`config.mk`:
```
export PLATFORM = ihp-sg13g2
export DESIGN_NAME = fetch_queue_unit_flat
export DESIGN_NICKNAME = d
export VERILOG_FILES = /design/src/rtl/fetch_queue_unit_if.sv /design/src/rtl/fetch_queue_unit.sv /design/src/flat_wrapper.sv
export SDC_FILE = /design/constraint.sdc
export NUM_CORES = 1
export LEC_CHECK = 0
export ABC_AREA = 1
export BUFFER_PORTS_ARGS = -buffer_cell sg13g2_buf_2
export CAP_MARGIN = 20
export CORE_MARGIN = 17
export CORE_UTILIZATION = 30
export CTS_CLUSTER_DIAMETER = 80
export DETAILED_ROUTE_END_ITERATION = 8
export GPL_ROUTABILITY_DRIVEN = 0
export SYNTH_ARGS = -nofsm -noshare
export SYNTH_HDL_FRONTEND = slang
export SYNTH_SLANG_ARGS = --single-unit
```
`constraint.sdc`:
```
create_clock -name clk -period 4.76 [get_ports clk]
set_input_delay 0.714 -clock clk [delete_from_list [all_inputs] [get_ports clk]]
set_output_delay 0.714 -clock clk [all_outputs]
set_load 0.02 [all_outputs]
```
`src/rtl/fetch_queue_unit_if.sv`:
```
// Instruction-cache request/response bus of fetch_queue_unit.
// The fetch unit is the master, the cache the slave.
interface fetch_queue_unit_if #(
    parameter int ADDR_WIDTH = 32
);
    logic                  ins_asked;
    logic [ADDR_WIDTH-1:0] ins_addr;
    logic                  ic_rdy;
    logic [31:0]           ins;

    modport master (
        output ins_asked,
        output ins_addr,
        input  ic_rdy,
        input  ins
    );

    modport slave (
        input  ins_asked,
        input  ins_addr,
        output ic_rdy,
        output ins
    );
endinterface

```
`src/rtl/fetch_queue_unit.sv`:
```
// Fetch front end: pre-decoding PC sequencer feeding a FIFO drained into the ROB.
// FETCH_STATIC_BTFN_EN: static backward-taken branch prediction, no predictor port.
module fetch_queue_unit #(
    parameter int                    QUEUE_DEPTH = 4,
    parameter int                    ADDR_WIDTH  = 32,
    parameter logic [ADDR_WIDTH-1:0] RESET_PC    = '0
) (
    input  logic                  clk,
    input  logic                  rst,
    input  logic                  rdy,
    fetch_queue_unit_if.master    ic,
    output logic                  ask_predictor,
    output logic [ADDR_WIDTH-1:0] pred_pc,
    input  logic                  predictor_sgn_rdy,
    input  logic                  jump,
    input  logic                  rob_full,
    input  logic                  flush,
    input  logic [ADDR_WIDTH-1:0] flush_pc,
    output logic                  if_ins_launch_flag,
    output logic [31:0]           if_ins,
    output logic [ADDR_WIDTH-1:0] if_ins_pc,
    output logic                  if_ins_pred_taken
);
    localparam int PW = $clog2(QUEUE_DEPTH);
    localparam int CW = PW + 1;
    localparam logic [6:0] OP_JAL  = 7'b1101111;
    localparam logic [6:0] OP_JALR = 7'b1100111;
    localparam logic [6:0] OP_BR   = 7'b1100011;

    typedef enum logic [1:0] {S_REQ, S_WAIT, S_PRED, S_HALT} state_t;

    state_t                state, state_n;
    logic [ADDR_WIDTH-1:0] pc, pc_n;
    logic                  drop_ic, drop_pred;
    logic                  push, push_tk, issue, ask, pop, full;
    logic [31:0]           br_ins, cur_ins;
    logic [ADDR_WIDTH-1:0] jimm, bimm;
    logic                  is_jal, is_jalr, is_br;
    logic                  ins_asked_q, ask_q, launch_q;
    logic [ADDR_WIDTH-1:0] ins_addr_q, pred_pc_q;
    logic [PW-1:0]         head, tail;
    logic [CW-1:0]         count;
    logic [31:0]           q_ins [QUEUE_DEPTH];
    logic [ADDR_WIDTH-1:0] q_pc  [QUEUE_DEPTH];
    logic [QUEUE_DEPTH-1:0] q_tk;

    // A branch waiting on the predictor decodes from its latched word
    assign cur_ins = (state == S_PRED) ? br_ins : ic.ins;
    assign is_jal  = cur_ins[6:0] == OP_JAL;
    assign is_jalr = cur_ins[6:0] == OP_JALR;
    assign is_br   = cur_ins[6:0] == OP_BR;
    assign jimm = {{(ADDR_WIDTH-20){cur_ins[31]}}, cur_ins[19:12],
                   cur_ins[20], cur_ins[30:21], 1'b0};
    assign bimm = {{(ADDR_WIDTH-12){cur_ins[31]}}, cur_ins[7],
                   cur_ins[30:25], cur_ins[11:8], 1'b0};

    assign full = count == CW'(QUEUE_DEPTH);
    assign pop  = (count != '0) && !rob_full && !flush;

    always_comb begin
        state_n = state;
        pc_n    = pc;
        push    = 1'b0;
        push_tk = 1'b0;
        issue   = 1'b0;
        ask     = 1'b0;
        unique case (state)
            S_REQ: begin
                if (!drop_ic && !full) begin
                    issue   = 1'b1;
                    state_n = S_WAIT;
                end
            end
            S_WAIT: begin
                if (ic.ic_rdy && !drop_ic) begin
                    unique case (1'b1)
                        is_jal: begin
                            push    = 1'b1;
                            push_tk = 1'b1;
                            pc_n    = pc + jimm;
                            state_n = S_REQ;
                        end
                        is_br: begin
`ifdef FETCH_STATIC_BTFN_EN
                            push    = 1'b1;
                            push_tk = bimm[ADDR_WIDTH-1];
                            pc_n    = push_tk ? pc + bimm : pc + ADDR_WIDTH'(4);
                            state_n = S_REQ;
`else
                            ask     = 1'b1;
                            state_n = S_PRED;
`endif
                        end
                        is_jalr: begin
                            push    = 1'b1;
                            state_n = S_HALT;
                        end
                        default: begin
                            push    = 1'b1;
                            pc_n    = pc + ADDR_WIDTH'(4);
                            state_n = S_REQ;
                        end
                    endcase
                end
            end
            S_PRED: begin
                if (predictor_sgn_rdy && !drop_pred) begin
                    push    = 1'b1;
                    push_tk = jump;
                    pc_n    = jump ? pc + bimm : pc + ADDR_WIDTH'(4);
                    state_n = S_REQ;
                end
            end
            default: ;
        endcase
        if (flush) begin
            state_n = S_REQ;
            pc_n    = flush_pc;
            push    = 1'b0;
            issue   = 1'b0;
            ask     = 1'b0;
        end
    end

    always_ff @(posedge clk or posedge rst) begin
        if (rst)
            state <= S_REQ;
        else if (rdy)
            state <= state_n;
    end

    always_ff @(posedge clk or posedge rst) begin
        if (rst) begin
            pc                <= RESET_PC;
            drop_ic           <= 1'b0;
            drop_pred         <= 1'b0;
            br_ins            <= '0;
            ins_asked_q       <= 1'b0;
            ins_addr_q        <= RESET_PC;
            ask_q             <= 1'b0;
            pred_pc_q         <= '0;
            launch_q          <= 1'b0;
            if_ins            <= '0;
            if_ins_pc         <= '0;
            if_ins_pred_taken <= 1'b0;
            head              <= '0;
            tail              <= '0;
            count             <= '0;
        end else if (!rdy) begin
            ins_asked_q <= 1'b0;
            ask_q       <= 1'b0;
            launch_q    <= 1'b0;
        end else begin
            pc <= pc_n;
            // A flushed request still owes one response; swallow it
            drop_ic   <= (drop_ic || (flush && state == S_WAIT)) && !ic.ic_rdy;
            drop_pred <= (drop_pred || (flush && state == S_PRED))
                         && !predictor_sgn_rdy;
            ins_asked_q <= issue;
            ask_q       <= ask;
            launch_q    <= pop;
            if (issue)
                ins_addr_q <= pc;
            if (ask) begin
                pred_pc_q <= pc;
                br_ins    <= ic.ins;
            end
            if (pop) begin
                if_ins            <= q_ins[head];
                if_ins_pc         <= q_pc[head];
                if_ins_pred_taken <= q_tk[head];
            end
            if (flush) begin
                head  <= '0;
                tail  <= '0;
                count <= '0;
            end else begin
                if (pop)
                    head <= head + PW'(1);
                if (push)
                    tail <= tail + PW'(1);
                count <= count + CW'(push) - CW'(pop);
            end
        end
    end

    always_ff @(posedge clk) begin
        if (rdy && push) begin
            q_ins[tail] <= cur_ins;
            q_pc[tail]  <= pc;
            q_tk[tail]  <= push_tk;
        end
    end

    assign ic.ins_asked         = ins_asked_q;
    assign ic.ins_addr          = ins_addr_q;
    assign if_ins_launch_flag   = launch_q;
`ifdef FETCH_STATIC_BTFN_EN
    assign ask_predictor = 1'b0;
    assign pred_pc       = '0;
`else
    assign ask_predictor = ask_q;
    assign pred_pc       = pred_pc_q;
`endif
endmodule
```
`src/flat_wrapper.sv`:
```
// flat-port wrapper written by rule: the top's interface ports become plain ports
module fetch_queue_unit_flat 
#(
    parameter int                    QUEUE_DEPTH = 4,
    parameter int                    ADDR_WIDTH  = 32,
    parameter logic [ADDR_WIDTH-1:0] RESET_PC    = '0
)
  (clk, rst, rdy, ask_predictor, pred_pc, predictor_sgn_rdy, jump, rob_full, flush, flush_pc, if_ins_launch_flag, if_ins, if_ins_pc, if_ins_pred_taken, ic_ins_asked, ic_ins_addr, ic_ic_rdy, ic_ins);
  fetch_queue_unit_if #(.ADDR_WIDTH(ADDR_WIDTH)) ic_i ();
  input  logic clk;
  input  logic rst;
  input  logic rdy;
  output logic ask_predictor;
  output logic [ADDR_WIDTH-1:0] pred_pc;
  input  logic predictor_sgn_rdy;
  input  logic jump;
  input  logic rob_full;
  input  logic flush;
  input  logic [ADDR_WIDTH-1:0] flush_pc;
  output logic if_ins_launch_flag;
  output logic [31:0] if_ins;
  output logic [ADDR_WIDTH-1:0] if_ins_pc;
  output logic if_ins_pred_taken;
  output wire logic [$bits(ic_i.ins_asked)-1:0] ic_ins_asked;
  output wire logic [$bits(ic_i.ins_addr)-1:0] ic_ins_addr;
  input wire logic [$bits(ic_i.ic_rdy)-1:0] ic_ic_rdy;
  input wire logic [$bits(ic_i.ins)-1:0] ic_ins;
  assign ic_ins_asked = ic_i.ins_asked;
  assign ic_ins_addr = ic_i.ins_addr;
  assign ic_i.ic_rdy = ic_ic_rdy;
  assign ic_i.ins = ic_ins;
  fetch_queue_unit #(.QUEUE_DEPTH(QUEUE_DEPTH), .ADDR_WIDTH(ADDR_WIDTH), .RESET_PC(RESET_PC)) u_core (.clk(clk), .rst(rst), .rdy(rdy), .ic(ic_i), .ask_predictor(ask_predictor), .pred_pc(pred_pc), .predictor_sgn_rdy(predictor_sgn_rdy), .jump(jump), .rob_full(rob_full), .flush(flush), .flush_pc(flush_pc), .if_ins_launch_flag(if_ins_launch_flag), .if_ins(if_ins), .if_ins_pc(if_ins_pc), .if_ins_pred_taken(if_ins_pred_taken));
endmodule
```
`ihp-sg13g2_excerpts/config.mk`:
```
# From ihp-sg13g2/config.mk (excerpt)
# A value set with ?= is a default, which the design's own settings replace.
export DONT_USE_CELLS += \
sg13g2_lgcp_1 \
sg13g2_sighold \
sg13g2_slgcp_1 \
sg13g2_dfrbp_2
export CORE_MARGIN ?= 17.5
export PLACE_DENSITY ?= 0.65
export MIN_ROUTING_LAYER    ?= Metal2
export MAX_ROUTING_LAYER    ?= Metal5
```
`ihp-sg13g2_excerpts/tech.lef`:
```
# From ihp-sg13g2/lef/sg13g2_tech.lef (excerpt)
LAYER Metal1
  TYPE ROUTING ;
  DIRECTION HORIZONTAL ;
  PITCH 0.42 ;
  WIDTH 0.16 ;
END Metal1
LAYER Metal2
  TYPE ROUTING ;
  DIRECTION VERTICAL ;
  PITCH 0.48 ;
  WIDTH 0.20 ;
END Metal2
LAYER Metal3
  TYPE ROUTING ;
  DIRECTION HORIZONTAL ;
  PITCH 0.42 ;
  WIDTH 0.20 ;
END Metal3
LAYER Metal4
  TYPE ROUTING ;
  DIRECTION VERTICAL ;
  PITCH 0.48 ;
  WIDTH 0.20 ;
END Metal4
LAYER Metal5
  TYPE ROUTING ;
  DIRECTION HORIZONTAL ;
  PITCH 0.42 ;
  WIDTH 0.20 ;
END Metal5
# From ihp-sg13g2/lef/sg13g2_stdcell.lef (excerpt)
SITE CoreSite
  CLASS CORE ;
  SIZE 0.48 BY 3.78 ;
END CoreSite
```
`ihp-sg13g2_excerpts/setRC.tcl`:
```
# From ihp-sg13g2/setRC.tcl (excerpt)
# Resistance in kohm and capacitance in pF, per um of wire. Final timing uses extracted values instead.
set_layer_rc -layer Metal2 -resistance 2.53519E-03 -capacitance 1.69121E-04
set_layer_rc -layer Metal3 -resistance 1.54329E-03 -capacitance 1.82832E-04
set_layer_rc -layer Metal4 -resistance 6.31424E-04 -capacitance 1.66454E-04
set_layer_rc -layer Metal5 -resistance 6.84051E-04 -capacitance 8.57431E-05
set_wire_rc -signal -resistance 2.07259E-03 -capacitance 1.73072E-04
set_wire_rc -clock -resistance 2.48603E-03 -capacitance 1.44812E-04
```
`ihp-sg13g2_excerpts/cells.lib`:
```
/* Excerpt of the cell library that the flow read, with its values unchanged. Cells: for some kinds
   of gate, the type with the most instances after synthesis. It also covers part of the worst setup
   path after layout. Some of that path's arcs have their delay table, with only the index points
   near the path's slews and loads. The other tables are samples, cut to their first index points.
   Other cells, attributes and tables are omitted. */
/* ihp-sg13g2/lib/sg13g2_stdcell_typ_1p20V_25C.lib */
library (sg13g2_stdcell_typ_1p20V_25C) {
  delay_model : table_lookup;
  capacitive_load_unit (1,pf);
  leakage_power_unit : "1pW";
  time_unit : "1ns";
  voltage_unit : "1V";
  input_threshold_pct_fall : 50;
  input_threshold_pct_rise : 50;
  nom_temperature : 25;
  nom_voltage : 1.2;
  output_threshold_pct_fall : 50;
  output_threshold_pct_rise : 50;
  slew_lower_threshold_pct_fall : 20;
  slew_lower_threshold_pct_rise : 20;
  slew_upper_threshold_pct_fall : 80;
  slew_upper_threshold_pct_rise : 80;
  operating_conditions (sg13g2_stdcell_typ_1p20V_25C) {
    process : 1;
    temperature : 25;
    voltage : 1.2;
  }
  power_lut_template (POWER_7x7ds1) {
    variable_1 : input_transition_time;
    variable_2 : total_output_net_capacitance;
  }
  lu_table_template (TIMING_DELAY_7x7ds1) {
    variable_1 : input_net_transition;
    variable_2 : total_output_net_capacitance;
  }
  power_lut_template (passive_POWER_7x1ds1) {
    variable_1 : input_transition_time;
  }
  cell (sg13g2_a21oi_1) {
    area : 9.072;
    cell_leakage_power : 114.477;
    pin (Y) {
      direction : "output";
      function : "!((A1*A2)+B1)";
      timing () {
        related_pin : "A1";
        timing_sense : negative_unate;
        timing_type : combinational;
        cell_rise (TIMING_DELAY_7x7ds1) {
          index_1 ("0.0186, 0.0966");
          index_2 ("0.001, 0.0234");
          values ( \
            "0.0469102, 0.178703", \
            "0.0726478, 0.211162" \
          );
        }
      }
    }
    pin (A1) {
      direction : "input";
      capacitance : 0.00301392;
      rise_capacitance : 0.00298592;
      fall_capacitance : 0.00304192;
    }
    pin (A2) {
      direction : "input";
      capacitance : 0.00304949;
      rise_capacitance : 0.00309582;
      fall_capacitance : 0.00300316;
    }
    pin (B1) {
      direction : "input";
      capacitance : 0.00287829;
      rise_capacitance : 0.0029488;
      fall_capacitance : 0.00280779;
    }
  }
  cell (sg13g2_dfrbpq_1) {
    area : 48.9888;
    cell_leakage_power : 510.516;
    pin (Q) {
      direction : "output";
      function : "IQ";
    }
    pin (CLK) {
      direction : "input";
      capacitance : 0.00276968;
      rise_capacitance : 0.00296935;
      fall_capacitance : 0.00253673;
      internal_power () {
        rise_power (passive_POWER_7x1ds1) {
          index_1 ("0.0186, 0.0966, 0.174");
          values ( \
            "0.0110468, 0.0106605, 0.0106869" \
          );
        }
      }
    }
    pin (D) {
      direction : "input";
      capacitance : 0.00141962;
      rise_capacitance : 0.00140953;
      fall_capacitance : 0.00142972;
    }
    pin (RESET_B) {
      direction : "input";
      capacitance : 0.00508666;
      rise_capacitance : 0.00509659;
      fall_capacitance : 0.00507838;
    }
    ff (IQ,IQN) {
      clear : "RESET_B'";
      clocked_on : "CLK";
      next_state : "D";
    }
  }
  cell (sg13g2_inv_1) {
    area : 5.4432;
    pin (Y) {
      direction : "output";
      function : "!(A)";
      timing () {
        related_pin : "A";
        timing_sense : negative_unate;
        timing_type : combinational;
        cell_fall (TIMING_DELAY_7x7ds1) {
          index_1 ("0.0966, 0.174, 0.3294, 0.6408");
          index_2 ("0.001, 0.0234");
          values ( \
            "0.0396842, 0.11785", \
            "0.0504068, 0.151895", \
            "0.0639681, 0.20284", \
            "0.0825663, 0.278092" \
          );
        }
      }
    }
    pin (A) {
      direction : "input";
      capacitance : 0.00286745;
      rise_capacitance : 0.0029192;
      fall_capacitance : 0.00281571;
    }
  }
  cell (sg13g2_nand2_1) {
    area : 7.2576;
    cell_leakage_power : 81.2456;
    pin (Y) {
      direction : "output";
      function : "!(A*B)";
    }
    pin (A) {
      direction : "input";
      capacitance : 0.00288593;
      rise_capacitance : 0.00292764;
      fall_capacitance : 0.00284422;
    }
    pin (B) {
      direction : "input";
      capacitance : 0.00297812;
      rise_capacitance : 0.00309603;
      fall_capacitance : 0.0028602;
    }
  }
  cell (sg13g2_nand3_1) {
    area : 9.072;
    pin (Y) {
      direction : "output";
      function : "!(A*B*C)";
      timing () {
        related_pin : "B";
        timing_sense : negative_unate;
        timing_type : combinational;
        cell_fall (TIMING_DELAY_7x7ds1) {
          index_1 ("0.0186, 0.0966, 0.174");
          index_2 ("0.001, 0.0234");
          values ( \
            "0.0533148, 0.188643", \
            "0.0793009, 0.223065", \
            "0.0964369, 0.254611" \
          );
        }
      }
    }
    pin (A) {
      direction : "input";
      capacitance : 0.00287977;
      rise_capacitance : 0.00291574;
      fall_capacitance : 0.0028438;
    }
    pin (B) {
      direction : "input";
      capacitance : 0.00300949;
      rise_capacitance : 0.00311491;
      fall_capacitance : 0.00290407;
    }
    pin (C) {
      direction : "input";
      capacitance : 0.00297917;
      rise_capacitance : 0.00310025;
      fall_capacitance : 0.00285809;
    }
  }
  cell (sg13g2_nor2_1) {
    area : 7.2576;
    cell_leakage_power : 82.9235;
    pin (Y) {
      direction : "output";
      function : "!(A+B)";
      timing () {
        related_pin : "B";
        timing_sense : negative_unate;
        timing_type : combinational;
        cell_fall (TIMING_DELAY_7x7ds1) {
          index_1 ("0.3294, 0.6408");
          index_2 ("0.001, 0.0234");
          values ( \
            "0.0688692, 0.205559", \
            "0.0873237, 0.280785" \
          );
        }
      }
    }
    pin (A) {
      direction : "input";
      capacitance : 0.00304068;
      rise_capacitance : 0.00301218;
      fall_capacitance : 0.00306918;
    }
    pin (B) {
      direction : "input";
      capacitance : 0.00291906;
      rise_capacitance : 0.00299277;
      fall_capacitance : 0.00284534;
    }
  }
  cell (sg13g2_o21ai_1) {
    area : 9.072;
    cell_leakage_power : 126.64;
    pin (Y) {
      direction : "output";
      function : "!((A1+A2)*B1)";
      timing () {
        related_pin : "A2";
        timing_sense : negative_unate;
        timing_type : combinational;
        cell_rise (TIMING_DELAY_7x7ds1) {
          index_1 ("0.0966, 0.174, 0.3294");
          index_2 ("0.001, 0.0234, 0.039, 0.0648");
          values ( \
            "0.0878974, 0.251992, 0.359716, 0.537206", \
            "0.108542, 0.286795, 0.394957, 0.572486", \
            "0.138326, 0.351492, 0.466028, 0.646014" \
          );
        }
      }
      internal_power () {
        related_pin : "B1";
        rise_power (POWER_7x7ds1) {
          index_1 ("0.0186, 0.0966, 0.174");
          index_2 ("0.001, 0.0234");
          values ( \
            "0.00172614, 0.00224959", \
            "0.00156982, 0.00200902", \
            "0.00172095, 0.00186158" \
          );
        }
      }
    }
    pin (A1) {
      direction : "input";
      capacitance : 0.00337155;
      rise_capacitance : 0.00346418;
      fall_capacitance : 0.00327892;
    }
    pin (A2) {
      direction : "input";
      capacitance : 0.0033406;
      rise_capacitance : 0.00352754;
      fall_capacitance : 0.00315366;
    }
    pin (B1) {
      direction : "input";
      capacitance : 0.00320963;
      rise_capacitance : 0.00329962;
      fall_capacitance : 0.00311964;
    }
  }
}
```
==> The excerpt's cells in the synthesized netlist <==
{ "synth_cells_by_type": {"columns": ["lib_cell", "n", "area_um2"], "rows": [
  ["dfrbpq_1", 467, 22877.8],
  ["o21ai_1", 443, 4018.9],
  ["nand2_1", 404, 2932.1],
  ["nor2_1", 279, 2024.9],
  ["a21oi_1", 249, 2258.9],
  ["inv_1", 205, 1115.9],
  ["nand3_1", 91, 825.6],
  ["other types (28)", 567, 6756.1],
  ["total", 2705, 42810.0]
]} }

==> Cell delays on the worst setup path of the routed design <==
Loads are pin plus wire capacitance. Wire resistance can move a delay away from a plain table lookup.
{ "layout_launch": {"path_kind": "register to register", "launch_clk_at_ns": 0.3140} }
{ "layout_path_arcs": {"columns": ["lib_cell", "pins", "edges", "input_wire_delay_ns", "input_transition_ns", "output_load_pF", "arc_delay_ns"], "rows": [
  ["dfrbpq_1", "CLK->Q", "rise->fall", 0.0000, 0.0239, 0.0132, 0.1865],
  ["inv_1", "A->Y", "fall->rise", 0.0000, 0.0486, 0.0218, 0.0959],
  ["nand2_1", "A->Y", "rise->fall", 0.0002, 0.0989, 0.0184, 0.1410],
  ["buf_1", "A->X", "fall->fall", 0.0001, 0.1240, 0.0377, 0.1813],
  ["buf_1", "A->X", "fall->fall", 0.0005, 0.1224, 0.0352, 0.1753],
  ["o21ai_1", "A2->Y", "fall->rise", 0.0007, 0.1151, 0.0354, 0.3423],
  ["nor2_1", "B->Y", "rise->fall", 0.0011, 0.3705, 0.0126, 0.1457],
  ["nor2_1", "A->Y", "fall->rise", 0.0001, 0.1103, 0.0212, 0.1949],
  ["inv_1", "A->Y", "rise->fall", 0.0002, 0.1918, 0.0085, 0.0873],
  ["nor2_1", "A->Y", "fall->rise", 0.0000, 0.0617, 0.0080, 0.0970],
  ["nand3_1", "C->Y", "rise->fall", 0.0001, 0.0871, 0.0089, 0.1292],
  ["nand2_1", "A->Y", "fall->rise", 0.0001, 0.0984, 0.0080, 0.0708],
  ["(+6 left out)", null, null, null, null, null, null],
  ["nand3_1", "A->Y", "rise->fall", 0.0001, 0.0582, 0.0097, 0.1122],
  ["nand2_1", "A->Y", "fall->rise", 0.0001, 0.1046, 0.0094, 0.0779],
  ["nand3_1", "A->Y", "rise->fall", 0.0001, 0.0615, 0.0090, 0.1086],
  ["nand2_1", "A->Y", "fall->rise", 0.0001, 0.1022, 0.0088, 0.0750],
  ["nand3_1", "A->Y", "rise->fall", 0.0001, 0.0588, 0.0076, 0.0991],
  ["nand2_1", "A->Y", "fall->rise", 0.0001, 0.0924, 0.0105, 0.0785],
  ["nand3_1", "A->Y", "rise->fall", 0.0001, 0.0635, 0.0070, 0.0968],
  ["nand2_1", "A->Y", "fall->rise", 0.0001, 0.0846, 0.0263, 0.1309],
  ["nand2_1", "A->Y", "rise->fall", 0.0005, 0.1216, 0.0084, 0.0969],
  ["nand3_1", "A->Y", "fall->rise", 0.0001, 0.0740, 0.0045, 0.0544],
  ["nand3_1", "B->Y", "rise->fall", 0.0000, 0.0594, 0.0044, 0.0881],
  ["a21oi_1", "A1->Y", "fall->rise", 0.0000, 0.0703, 0.0027, 0.0745]
]} }
{ "layout_path_end": {"arrival_ns": 3.6925, "required_ns": 4.9509, "slack_ns": 1.2584} }

==> results.md <==
* Overall die height at 412 µm
* Number of search-and-repair iterations in the first detailed-routing pass at 5
* Worst setup path category: flop to flop
* Arrival time of the worst setup path at about 3.7 ns
* Critical path data required time at 4.95 ns
* Count of vias placed by the detailed router at 19665
* Number of buffers on the longest clock path at 3
* Yosys warning total at 1
* First-pass GRT wire length at 148 mm
* TritonCTS clock tree: done
* Synth Area per Inst at 15.8 µm²
* Kind of end point of the critical path: flop
* Clock period minus worst slack at 3.50 ns
* Number of synthesized register bits at 467
* Hold-critical path depth at 2
* Upper clock frequency limit at 286 MHz
* Synth cell types at 35
* Core area at 141000 µm²
* DR vias/cell at 5.95
* Clock latency at the later pin of the worst-skew pair at 0.35 ns
* Area of the multi-input gates at 17000 µm²
* Tapcells inserted at 0
* Maxcap violations at 0
* Filler Cell Count at 9049
* Tightest Hold Check Type: flop to flop
* Worst setup slack for register-to-register paths at approximately 1.3 ns
* Library cell appearing most often on the critical path: nand2_1
* Initial drt markers at ~1000
* DRC Markers at 0
* Startpoint types: flop
* Pin count of the biggest net entering global routing at 17
* Final layout net count at around 3400
* Area added between synthesis and finish at 18.0%
* Die Footprint at around 170000 µm²
* Ratio of cells with drive above 1 in the final layout at 0.0966
* Accumulated negative setup slack at 0 ns
* Area of the mapped netlist at between 40000 and 50000 µm²
* Power per cell area at 310 nW/µm²
* Portion of the post-synthesis area used by sequential elements at 0.534
* Cell count of the worst reg-to-reg path at 29
* FP Rows at just under 100
* Number of standard cells after synthesis at about 2700
* CTS root buffer: buf_16
* Antenna fix cells at 0
* Violated checks: fanout limit
* Clock edge transition at the registers on the reported setup and hold paths at approximately 0.020 ns
* Worst Max-Slew Pin Slew at around 1.0 ns
* Commonest non-fill, non-tap cell in the layout: dfrbpq_1
* Largest voltage drop on the vdd net at 0.00920 V
* Min-delay src: u_core.br_ins[2]
* Total routed wirelength at 99.4 mm
* Post-CTS setup repair buffer count at 0
* Area share of the leading cell type in the synthesized netlist at 0.534
* Vias in the first global route at 19959
* HPWL after detailed placement at 79.1 mm
* Largest cells by area after synthesis: dfrbpq_1, o21ai_1, nand2_1, mux2_1, a21oi_1
* Num CTS Buffers at 78
* Result of the run: finished with violations
* Post-cts hold buffer count at 0
* Largest area contributor in the synthesized netlist: dfrbpq_1
* CP max-delay cell: o21ai_1
* Overall fraction of global-route tracks in use at 0.0753
* Die Wd at 412 µm
* Post-route core utilization at 0.358
* Leakage component of the power at approximately 5.9 µW
* Final worst-path cycle share at 0.736
* RSZ-0062 raised after global routing: no
* Final Hold Violating Endpoints at 0
* Worst reg2reg startpoint: u_core.state[0]
* Worst Clk Skew at roughly 0.041 ns
* Final number of setup-violating endpoints at 0
* Initial Utilization at 0.303
* Routed wire length per instance at roughly 30 µm
* Hold Path End: u_core.br_ins[2]
* Worst slew slack as a fraction of its limit at 0.597
* Reg2Reg Capture Point: u_core.pc[24]
* Top Ports at 204
* Max Fanout on Critical Path at 8
* Total area of sequential cells at between 20000 and 25000 µm²
* H-Tree Depth at 4
* Clock Sink Count at 467
* Post-CTS sizing at 0
* Final Max Slew Viols at 0
* Antenna violations before repair at 1
* Remaining Overflow, GRT at 0
* Number of max-fanout violations in the final report at 1
* Count of buffers inserted at the top-level ports at ~200
* Commonest cells after routing, fill and taps aside: dfrbpq_1, o21ai_1, nand2_1
* ANT nets after route at 0
* Critical path's largest stage delay at 0.34 ns
==> worst max-delay path by stage <==
stage                                from                    to  slack, ns  cells past startpoint
final                     u_core.state[0]         u_core.pc[24]       1.26                     29
after global routing      u_core.state[0]         u_core.pc[24]       0.93                     29
after CTS                 u_core.state[0]     u_core.q_pc[2][8]       1.34                     18
after detailed placement  u_core.state[0]     u_core.q_pc[2][8]       1.36                     18
after global placement          ic_ins[5]     u_core.q_pc[2][8]       1.42                     15
after floorplan                       rst  u_core.ask_predictor       0.33                      1
==> metal layers <==
layer / global-route usage / routed length [µm] / vias to the layer above / share of wire
Metal2: 0.182 / 52000 / 9019 / 0.52
Metal1: - / - / 10273 / -
Metal5: 0 / 68 / - / 0.00068
Metal3: 0.124 / 44800 / 365 / 0.45
Metal4: 0.000860 / 2560 / 8 / 0.026
==> kinds of logic (layout without fill, tap and decap cells) <==
kind of cell              Yosys count  after routing  synth area share
buffers and inverters             431            770            0.0695
DFF                               467            467             0.534
AOI/OAI and AO/OA                 738            738             0.160
other                               1            260          0.000170
muxes                             143            143            0.0606
and+or+nand+nor                   880            880             0.160
xor gates and xnor gates           45             45            0.0153
==> report_power, final <==
part	total, µW	switching (µW)	internal (µW)
sequential	7480	484	6990
clock	3820	1250	2560
combinational	4340	2810	1530
==> worst max-delay path, delay by kind of cell, from the launching register on <==
| kind | cells | cell delay, ns |
|---|---|---|
| AOI/OAI and AO/OA | 2 | 0.41 |
| buffers and inverters | 4 | 0.55 |
| DFF | 1 | 0.19 |
| and+or+nand+nor | 23 | 2.23 |
==> state kept, by name, summed over array words and instances, names as in the netlist, 2 cells and up <==
register            count
u_core.pc              32
u_core.if_ins_pc       32
u_core.q_ins          128
u_core.br_ins          32
u_core.pred_pc         32
u_core.count            3
u_core.tail             2
u_core.q_tk             4
u_core.q_pc           128
u_core.state            2
u_core.if_ins          32
u_core.ic.ins_addr     32
u_core.head             2
==> metrics by stage <==
| step | worst slack (ns) | std cells | total power, µW | area [µm²] | hold WS (ns) |
|---|---|---|---|---|---|
| 6_report | 1.26 | 3303 | 15600 | 50500 | 0.272 |
| 4_1_cts | 1.34 | 3303 | 15700 | 50500 | 0.275 |
| 2_1_floorplan | 0.331 | 2964 | 10500 | 44700 | 0.254 |
| 3_3_place_gp | 1.42 | 3215 | 11800 | 46700 | 0.264 |
| 5_1_grt | 0.931 | 3303 | 16500 | 50500 | 0.207 |
| 3_5_place_dp | 1.36 | 3215 | 11900 | 46700 | 0.268 |
==> Yosys cell counts (all sizes together) <==
cell      n
nor4      1
a22oi    19
dfrbpq  467
nand3b   10
xor2      4
or2       2
nand4     1
nand3    91
a21o      7
a21oi   251
a221oi   18
buf     217
inv     214
xnor2    41
nor2b    12
nand2   408
nor3     27
o21ai   443
and3      4
tiehi     1
nor2    287
and2     20
mux2    143
nand2b   17
==> cell type report <==
| type | count | share of cell area |
|---|---|---|
| Multi-Input combinational cell | 1806 | 0.336 |
| Sequential cell | 467 | 0.453 |
| Inverter | 214 | 0.0237 |
| Timing Repair Buffer | 468 | 0.0748 |
| Clock inverter | 3 | 0.000359 |
| Clock buffer | 85 | 0.0755 |
| Tie cell | 260 | 0.0374 |
Note: power is estimated with default switching activity, not from simulation.
